## config.mk

```make
export PLATFORM = asap7
export DESIGN_NAME = sram_ctrl
export DESIGN_NICKNAME = d
export VERILOG_FILES = /design/src/rtl/sram_ctrl.sv
export SDC_FILE = /design/constraint.sdc
export NUM_CORES = 1
export LEC_CHECK = 0
export BUFFER_PORTS_ARGS = -buffer_cell BUFx2_ASAP7_75t_R
export CAP_MARGIN = 30
export CELL_PAD_IN_SITES_DETAIL_PLACEMENT = 1
export CELL_PAD_IN_SITES_GLOBAL_PLACEMENT = 2
export CORE_MARGIN = 1.2
export CORE_UTILIZATION = 31
export CORNER = TC
export CTS_BUF_LIST = BUFx4_ASAP7_75t_R BUFx8_ASAP7_75t_R
export CTS_CLUSTER_DIAMETER = 30
export CTS_CLUSTER_SIZE = 25
export DETAILED_ROUTE_END_ITERATION = 6
export PLACE_DENSITY = 0.83
export SYNTH_ARGS = -nofsm -noshare
export SYNTH_HDL_FRONTEND = slang
export SYNTH_SLANG_ARGS = --single-unit
```

## constraint.sdc

```tcl
# times in ps, capacitances in fF
create_clock -name clk -period 257 [get_ports clk]
set_clock_uncertainty 15 [all_clocks]
set_input_delay 12.85 -clock clk [delete_from_list [all_inputs] [get_ports clk]]
set_output_delay 12.85 -clock clk [all_outputs]
set_load 1 [all_outputs]
```

## src/rtl/sram_ctrl.sv

```systemverilog
// Single-outstanding load/store front end for the sram port; partial stores become read-modify-write.
// Optional feature macro: SRAM_CTRL_ALIGN_CHECK_EN adds rsp_err and rejects unaligned/out-of-range requests.
module sram_ctrl #(
   parameter int AWIDTH = 32,
   parameter int DWIDTH = 32,
   parameter int DEPTH  = 10240
) (
   input  logic                   clk,
   input  logic                   rst,
   input  logic                   req_valid,
   output logic                   req_ready,
   input  logic                   req_we,
   input  logic [AWIDTH-1:0]      req_addr,
   input  logic [DWIDTH-1:0]      req_wdata,
   input  logic [DWIDTH/8-1:0]    req_be,
   output logic                   rsp_valid,
   input  logic                   rsp_ready,
   output logic [DWIDTH-1:0]      rsp_rdata,
`ifdef SRAM_CTRL_ALIGN_CHECK_EN
   output logic                   rsp_err,
`endif
   output logic [AWIDTH-1:0]      mem_addr,
   output logic [DWIDTH-1:0]      mem_din,
   output logic                   mem_cs,
   output logic                   mem_rd,
   output logic                   mem_wr,
   input  logic [DWIDTH-1:0]      mem_dout
);

   localparam int BW = DWIDTH / 8;

   typedef enum logic [2:0] {
      S_IDLE,
      S_READ,
      S_WRITE,
      S_RMW_RD,
      S_RMW_WR,
      S_RESP
   } state_t;

   state_t              r_state;
   state_t              w_state_next;
   logic [AWIDTH-1:2]   r_addr;
   logic [DWIDTH-1:0]   r_wdata;
   logic [DWIDTH-1:0]   r_merged;
   logic [DWIDTH-1:0]   r_rdata;
   logic [BW-1:0]       r_be;
   logic [DWIDTH-1:0]   w_merged;
   logic                w_accept;
   logic                w_err;
   logic                w_mem_active;
   logic                w_unused;

   assign w_accept = req_valid && req_ready;
   assign w_unused = &{1'b0, req_addr[1:0], (DEPTH > 0)};

`ifdef SRAM_CTRL_ALIGN_CHECK_EN
   logic r_err;
   assign w_err   = (req_addr[1:0] != 2'b00) ||
                    ({2'b00, req_addr[AWIDTH-1:2]} >= AWIDTH'(DEPTH));
   assign rsp_err = r_err;
`else
   assign w_err = 1'b0;
`endif

   // Lane-wise merge of store data over the word currently being read back.
   generate
      for (genvar gi = 0; gi < BW; gi++) begin : g_merge
         assign w_merged[8*gi +: 8] = r_be[gi] ? r_wdata[8*gi +: 8] : mem_dout[8*gi +: 8];
      end
   endgenerate

   always_comb begin
      w_state_next = r_state;
      req_ready    = 1'b0;
      case (r_state)
         S_IDLE: begin
            req_ready = 1'b1;
            if (req_valid) begin
               if (w_err)
                  w_state_next = S_RESP;
               else if (!req_we)
                  w_state_next = S_READ;
               else if (&req_be)
                  w_state_next = S_WRITE;
               else if (req_be == '0)
                  w_state_next = S_RESP;
               else
                  w_state_next = S_RMW_RD;
            end
         end
         S_READ:   w_state_next = S_RESP;
         S_WRITE:  w_state_next = S_RESP;
         S_RMW_RD: w_state_next = S_RMW_WR;
         S_RMW_WR: w_state_next = S_RESP;
         S_RESP:   if (rsp_ready) w_state_next = S_IDLE;
         default:  w_state_next = S_IDLE;
      endcase
   end

   // Strobes come from the state register alone; cs is also killed by reset
   // so an interrupted write never lands in the sram.
   assign mem_rd       = (r_state == S_READ) || (r_state == S_RMW_RD);
   assign mem_wr       = (r_state == S_WRITE) || (r_state == S_RMW_WR);
   assign w_mem_active = mem_rd || mem_wr;
   assign mem_cs       = w_mem_active && !rst;
   assign mem_addr     = {r_addr, 2'b00};
   assign mem_din      = (r_state == S_WRITE)  ? r_wdata  :
                         (r_state == S_RMW_WR) ? r_merged : '0;
   assign rsp_valid    = (r_state == S_RESP);
   assign rsp_rdata    = r_rdata;

   always_ff @(posedge clk) begin
      if (rst) begin
         r_state  <= S_IDLE;
         r_addr   <= '0;
         r_wdata  <= '0;
         r_be     <= '0;
         r_merged <= '0;
         r_rdata  <= '0;
`ifdef SRAM_CTRL_ALIGN_CHECK_EN
         r_err    <= 1'b0;
`endif
      end else begin
         r_state <= w_state_next;
         if (w_accept) begin
            r_addr  <= req_addr[AWIDTH-1:2];
            r_wdata <= req_wdata;
            r_be    <= req_be;
            if (req_we || w_err)
               r_rdata <= '0;
`ifdef SRAM_CTRL_ALIGN_CHECK_EN
            r_err <= w_err;
`endif
         end
         if (r_state == S_READ)
            r_rdata <= mem_dout;
         if (r_state == S_RMW_RD)
            r_merged <= w_merged;
      end
   end

endmodule

```

# After elaboration in Yosys (flattened, before gate mapping)
# Cells that the tools add are included.
# classes
n_eq_ne	7
n_mux	16
n_reduce_logical	14
# ops
cell	count
$mux 32	5
$mux 8	4
$mux 3	5
$pmux 3 s4	1
$eq 3x2->1 const B	2
$eq 3x3->1 const B	2
$logic_not 4->1	1
$reduce_and 2->1	2
$reduce_and 4->1	1
$reduce_bool 2->1	2
$eq 3x1->1 const B	1
$logic_not 3->1	1
$logic_or 1x1->1	3
$reduce_or 3->1	1
$logic_and 1x1->1	2
$ne 2x1->1 const B	1
$ne 2x2->1 const B	1
$logic_not 1->1	1
$mux 1	1
# totals
register_bits	133
in_bits	105
output_inout_bits	101
word_cells	43

# Logic depth before layout (Yosys ltp)
# Gate-level depths: netlist of the first run.
# logic_depth
ltp_word	6
mapped_depth	7
depth_no_buf	4

# Worst setup path before layout of the first run
# OpenSTA, ideal clock, no wires.
# synth_path
path_type	register to register
startpoint	register r_state[0]
endpoint	register r_wdata[10]
t_arrival_ps	216.3
required_ps	221.9
slack_ps	5.6
stages_incl_launch_ff	8
n_path_buf	3
period_less_slack_ps	251.4
path_cell_list	DFFHQNx1 AND3x1 BUFx6f NAND2x2 BUFx6f BUFx12f NAND2x1 OA211x2
# synth_via
elab_chain_cells	3
# synth_rtl
item	line	text
start: declaration	41	state_t r_state;
start signal: assignment	125	r_state <= w_state_next;
$logic_not 3->1	76	case (r_state)
$mux 1	76	
$logic_and 1x1->1	54	assign w_accept = req_valid && req_ready;
end signal: assignment	128	r_wdata <= req_wdata;
end: declaration	44	logic [DWIDTH-1:0] r_wdata;
# Every way passes these cells.
# A chain may end at the register's enable or synchronous reset.

# Worst setup path in the final report of the first run
# layout_path
startpoint	register r_state[2]
endpoint	output mem_din[22]
# layout_via
elab_chain_cells	3
word_cells_on_any_way	4
# layout_rtl
item	line	text
$eq 3x3->1	109	(r_state == S_RMW_WR) ? r_merged : '0;
$mux 32	109	
$mux 32 (*)	108	assign mem_din = (r_state == S_WRITE) ? r_wdata :
end: declaration	23	output logic [DWIDTH-1:0] mem_din,
# Mark *: on every way between the ends. The rest lies on a longest branch, timed or not.

==> results of run 1 <==
metal layers:
metal  vias to the layer above  track usage  part of all wire
M4                         111       0.0439             0.095
M7                           -            0                 0
M3                         567        0.182              0.51
M2                        4833        0.190              0.36
M1                        3303            -                 -
M5                           0       0.0268             0.036
M6                           0            0                 0
how the worst max path moves through the flow:
stage / slack [ps] / end / cells past startpoint
after floorplan: 6 / r_wdata[10]$_SDFFE_PP0P_ / 7
after global placement: 2 / mem_din[10] / 6
after detailed placement: 0.9 / mem_din[10] / 6
after CTS: -65 / mem_din[20] / 6
after global routing: -75 / mem_din[22] / 6
final: -65 / mem_din[22] / 6
state kept, by name, indices dropped and copies added (netlist names):
name,count
r_state,3
r_be,4
rsp_rdata,32
r_wdata,32
r_merged,32
r_addr,30
cells in the mapped netlist, drive strengths merged:
library cell  number  area [um^2]
AND3               3        0.262
INV               67         2.95
OAI22             32         4.67
NOR2               1       0.0875
AND4               2        0.204
AO32              33         3.85
OR4                1        0.102
OR3                3        0.262
TIELO              1       0.0437
OA222              1        0.175
AND5               1        0.117
AO21              31         2.71
DFFHQN           133         38.8
AOI211            34         5.95
AND2              35         3.06
NAND2             76         6.71
BUF               68         5.74
OR2                2        0.175
AOI21              1        0.117
OA211             99         11.5
kinds of logic after synthesis:
| logic type | count (synthesis) | synth area share |
|---|---|---|
| AO/OA/AOI/OAI | 231 | 0.332 |
| buffers and inverters | 135 | 0.0993 |
| flip-flops | 133 | 0.443 |
| AND/OR/NAND/NOR | 124 | 0.125 |
| other | 1 | 0.000500 |
critical path: cells and delay by family (launching register included):
family | cells | cell delay, ps
AND/OR/NAND/NOR | 1 | 48
buffers and inverters | 4 | 84
flip-flops | 1 | 59
AO/OA/AOI/OAI | 1 | 21
cell type report:
class | instances | area, um^2 | area share
well taps | 122 | 3.56 | 0.0262
clock buffers | 21 | 3.46 | 0.0254
multi-input cells | 355 | 40.2 | 0.296
clock inverters | 9 | 0.671 | 0.00493
repair buffers | 588 | 46.2 | 0.340
tie cells | 2 | 0.0875 | 0.000643
flip-flops and latches | 133 | 38.8 | 0.285
inverters | 67 | 3.00 | 0.0221
report_power, final:
| part | total [mW] | internal (mW) | switching [mW] |
|---|---|---|---|
| logic | 0.544 | 0.293 | 0.251 |
| registers | 0.750 | 0.711 | 0.0392 |
| clock network | 0.514 | 0.269 | 0.245 |
stage by stage:
stage                     hold slack (ps)  TNS [ps]
after CTS                           -37.7     -2425
after global placement               33.5         0
after global routing              -0.0351     -4656
final                                2.94     -3328
after detailed placement             33.8         0
after floorplan                      17.3         0
what timing repair did:
item | 4_1_cts | 5_1_grt
setup buffers | 10 | 1
gates resized for setup | 57 | 18
setup endpoints to repair | 37 | 169
endpoints found under the hold margin | 133 | 114
cloned | 4 | 4
pin swaps | 16 | 11
hold buffers | 192 | 147
==> results.json, run 1 <==
{
  "routed-wl-m3_mm": 1.66,
  "ys_ff_latch": 133,
  "min_period_ps": 322,
  "r2r_setup_slack_ps": -31,
  "syn-mean-instance-area_um2": 0.140,
  "worstPathMaxFanout": 12,
  "cp_slowest_cell": "DFFHQNx1",
  "synth.distinct_cells": 25,
  "drtIter0Drc": 168,
  "place_area_um2": 104,
  "path_class": "flop to output pin",
  "final_hold_viol_count": 0,
  "layout_commonest_cell": "BUFx2",
  "synth_area_um2": 87.5,
  "fill_cells": 1918,
  "cts_max_path_buffers": 2,
  "areaGrowthSynthToFinish_pct": 55.4,
  "final_max_slew_viol_count": 0,
  "hold_end": "r_addr[26]$_SDFFE_PP0P_",
  "die_w_um": 19.2,
  "detailed_place_hpwl_mm": 1.70,
  "grt_max_degree": 48,
  "finalNonFillerCells": 1297,
  "num_antenna_cells": 0,
  "synth_warnings": 1,
  "start_kind": "flop",
  "crit_top_cell": "BUFx6f",
  "r2r_cells": 9,
  "critPathMaxStageDelay_ps": 59,
  "cp_cell_sequence": "BUFx6f -> INVx4 -> OR3x2 -> BUFx6f -> OAI22x1 -> BUFx3",
  "fmax_ghz": 3.10,
  "critPathRequiredTime_ps": 229,
  "hold_depth": 5,
  "root_buffer": "BUFx4",
  "dp_slack_ps": 0.917,
  "dp.cells": 909,
  "maxSlewHeadroom": 0.496,
  "p_per_area_mw_per_mm2": 13300,
  "fin_crit_sh": 1.25,
  "ys_seq_area_frac": 0.443,
  "io_buffers": 201,
  "final_core_util": 0.493,
  "grt_usage": 0.0904,
  "crit_path_end_kind": "output pin",
  "h-tree-depth": 4,
  "status": "finished, violations left",
  "wl_per_cell_um": 2.51,
  "crit_start": "r_state[2]$_SDFFE_PP0P_",
  "place.gp.congestion": 0.531,
  "final_layout_size_suffix_gt1_frac": 0.649,
  "rsz0062_at_grt": "yes",
  "grt_pass1_vias": 7644,
  "worstHoldStart": "req_addr[26]",
  "dr.pass1.iters": 4,
  "p_leak_nw": 127,
  "vias_per_cell": 6.80,
  "rows": 61,
  "cts_sinks": 133,
  "ir_worst_vdd_v": 0.00379,
  "m4_length_um": 309,
  "fin_area_um2": 136,
  "layout_common_cells": "510 x BUFx2, 133 x DFFHQNx1, 99 x OA211x2, 74 x NAND2x1, 64 x INVx1",
  "fin_nets": 1269,
  "tritoncts": "built",
  "dieArea_um2": 369,
  "violations": "negative setup slack",
  "core_area_um2": 276,
  "initial_core_util": 0.317,
  "route.layer.m2.wl_mm": 1.16,
  "setup_slack_ps": -65.4,
  "drt.antenna.violating_nets": 0,
  "clock_latency_ps": 78,
  "num_vias": 8814,
  "grt.overflow.total": 0,
  "die_y_um": 19.2,
  "cts_buffers": 17,
  "syn_inst": 624,
  "routed_wl_mm": 3.25,
  "clk_pin_slew_ps": 16,
  "worstReg2RegStart": "r_state[2]$_SDFFE_PP0P_",
  "pin_count": 206,
  "critPathArrivalTime_ps": 295,
  "maxCapViolCount": 0,
  "total_power_mw": 1.81,
  "r2r-end": "rsp_rdata[26]$_SDFFE_PP0P_",
  "hold_path_class": "input port to flop",
  "drc": 0,
  "setup_viol": 142,
  "grt_pass1_wl_mm": 4.18,
  "worst_pin_slew_ps": 161
}
No activity file was read; power rests on OpenSTA's default activity.
==> run 2, diff against run 1 <==
TNS_END_PERCENT = 10   (was default)
==> run 2 against run 1 <==
- the flow still finishes with violations (negative setup slack)
- sequential power about the same
- design area decreased by 1.2%
- core utilization decreased by 0.59 points
- final cell count decreased by 1.0%
- fmax increased by 0.61%
- clock power about the same
- via count decreased by 3.2%
- hold slack improved by 0.15 ps
- combinational power decreased by 4.4%
- sequential cell count unchanged
==> results.json, run 2 (same netlist as run 1, synthesis figures left out) <==
{
  "fin_crit_sh": 1.25,
  "finalNonFillerCells": 1284,
  "final_core_util": 0.487,
  "dieArea_um2": 369,
  "layout_commonest_cell": "BUFx2",
  "tns_ps": -2544,
  "r2r_setup_slack_ps": -14,
  "place.gp.congestion": 0.531,
  "violations": "negative setup slack",
  "drtIter0Drc": 143,
  "grt_max_degree": 48,
  "final_max_slew_viol_count": 0,
  "cts_sinks": 133,
  "grt_pass1_vias": 7580,
  "rsz0062_at_grt": "yes",
  "critPathArrivalTime_ps": 293,
  "final_layout_size_suffix_gt1_frac": 0.644,
  "detailed_place_hpwl_mm": 1.70,
  "grt_pass1_wl_mm": 4.15,
  "layout_common_cells": "508 x BUFx2, 133 x DFFHQNx1, 99 x OA211x2, 74 x NAND2x1, 65 x INVx1",
  "worstReg2RegStart": "r_state[2]$_SDFFE_PP0P_",
  "crit_path_end_kind": "output pin",
  "dp.cells": 909,
  "num_vias": 8528,
  "h-tree-depth": 4,
  "io_buffers": 201,
  "r2r-end": "r_merged[26]$_SDFFE_PP0P_",
  "p_per_area_mw_per_mm2": 13300,
  "total_power_mw": 1.79,
  "r2r_cells": 7,
  "root_buffer": "BUFx4",
  "routed_wl_mm": 3.11,
  "num_antenna_cells": 0,
  "drc": 0,
  "drt.antenna.violating_nets": 0,
  "ir_worst_vdd_v": 0.00384,
  "setup_slack_ps": -63.5,
  "final_hold_viol_count": 0,
  "status": "finished, violations left",
  "die_y_um": 19.2,
  "hold_depth": 5,
  "seq_area_um2": 38.8,
  "critPathRequiredTime_ps": 229,
  "core_area_um2": 276,
  "cts_max_path_buffers": 2,
  "route.layer.m2.wl_mm": 1.12,
  "clk_pin_slew_ps": 16,
  "min_period_ps": 320,
  "start_kind": "flop",
  "vias_per_cell": 6.64,
  "worstPathMaxFanout": 12,
  "clock_latency_ps": 78,
  "routed-wl-m3_mm": 1.53,
  "hold_end": "r_addr[26]$_SDFFE_PP0P_",
  "hold_path_class": "input port to flop",
  "multi_input_area_um2": 40.2,
  "dp_slack_ps": 0.917,
  "maxSlewHeadroom": 0.455,
  "m4_length_um": 329,
  "fin_nets": 1256,
  "tritoncts": "built",
  "setup_viol": 100,
  "wl_per_cell_um": 2.42,
  "fill_cells": 1895,
  "pin_count": 206,
  "worst_pin_slew_ps": 174,
  "dr.pass1.iters": 3,
  "fmax_ghz": 3.12,
  "cts_buffers": 17,
  "worstHoldStart": "req_addr[26]",
  "die_w_um": 19.2,
  "path_class": "flop to output pin",
  "rows": 61,
  "p_leak_nw": 124,
  "initial_core_util": 0.317,
  "grt.overflow.total": 0,
  "grt_usage": 0.0895,
  "maxCapViolCount": 0,
  "areaGrowthSynthToFinish_pct": 53.6
}
==> run 2: cell count changes in the layout (fill, tap and decap cells not counted), sizes merged <==
cell,previous run,this run
BUF,609,596
==> run 2: per-stage QoR <==
| stage | cell area (um^2) | hold slack [ps] |
|---|---|---|
| after floorplan | 87.6 | 17.3 |
| after global placement | 104 | 33.5 |
| after detailed placement | 104 | 33.8 |
| after CTS | 123 | -37.7 |
| after global routing | 134 | -0.660 |
| final | 134 | 3.09 |
==> run 2: how the worst max path moves through the flow <==
stage | start | to | slack, ps
floorplan | r_state[0]$_SDFFE_PP0P_ | r_wdata[10]$_SDFFE_PP0P_ | 6
global placement | r_state[1]$_SDFFE_PP0P_ | mem_din[10] | 2
detailed placement | r_state[1]$_SDFFE_PP0P_ | mem_din[10] | 0.9
CTS | r_state[2]$_SDFFE_PP0P_ | mem_din[10] | -67
global route | r_state[2]$_SDFFE_PP0P_ | mem_din[22] | -76
finish | r_state[2]$_SDFFE_PP0P_ | mem_din[22] | -63
==> run 2: repair_timing <==
action | in CTS | in global routing
gates cloned | 2 | 0
hold buffers | 191 | 149
resized for setup | 27 | 29
setup buffers | 3 | 0
endpoints found under the hold margin | 133 | 116
setup endpoints to repair | 37 | 127
pin swaps | 23 | 14
==> run 2: cell type report <==
type | instances | area share
sequential | 133 | 0.289
multi-input combinational | 355 | 0.299
clock buffer | 21 | 0.0257
tie | 2 | 0.000651
tap | 122 | 0.0265
clock inverter | 9 | 0.00499
inverter | 67 | 0.0220
timing repair buffer | 575 | 0.333
==> run 2: where the power goes <==
| group | switching (mW) | internal, mW |
|---|---|---|
| logic | 0.241 | 0.278 |
| clock network | 0.247 | 0.269 |
| registers | 0.0390 | 0.711 |
==> run 2: per-layer routing <==
| layer | part of all wire | global-route usage | vias to the layer above |
|---|---|---|---|
| M3 | 0.49 | 0.177 | 539 |
| M5 | 0.039 | 0.0275 | 0 |
| M2 | 0.36 | 0.192 | 4608 |
| M1 | - | - | 3277 |
| M6 | 0 | 0 | 0 |
| M4 | 0.11 | 0.0431 | 104 |
| M7 | 0 | 0 | - |
==> run 2: worst max-delay path, stage by stage, from the launching register on <==
cell and delay [ps]:
DFFHQNx1 59, BUFx6f 22, INVx2 10, OR3x2 47, BUFx6f 31, OAI22x1 20, BUFx3 23
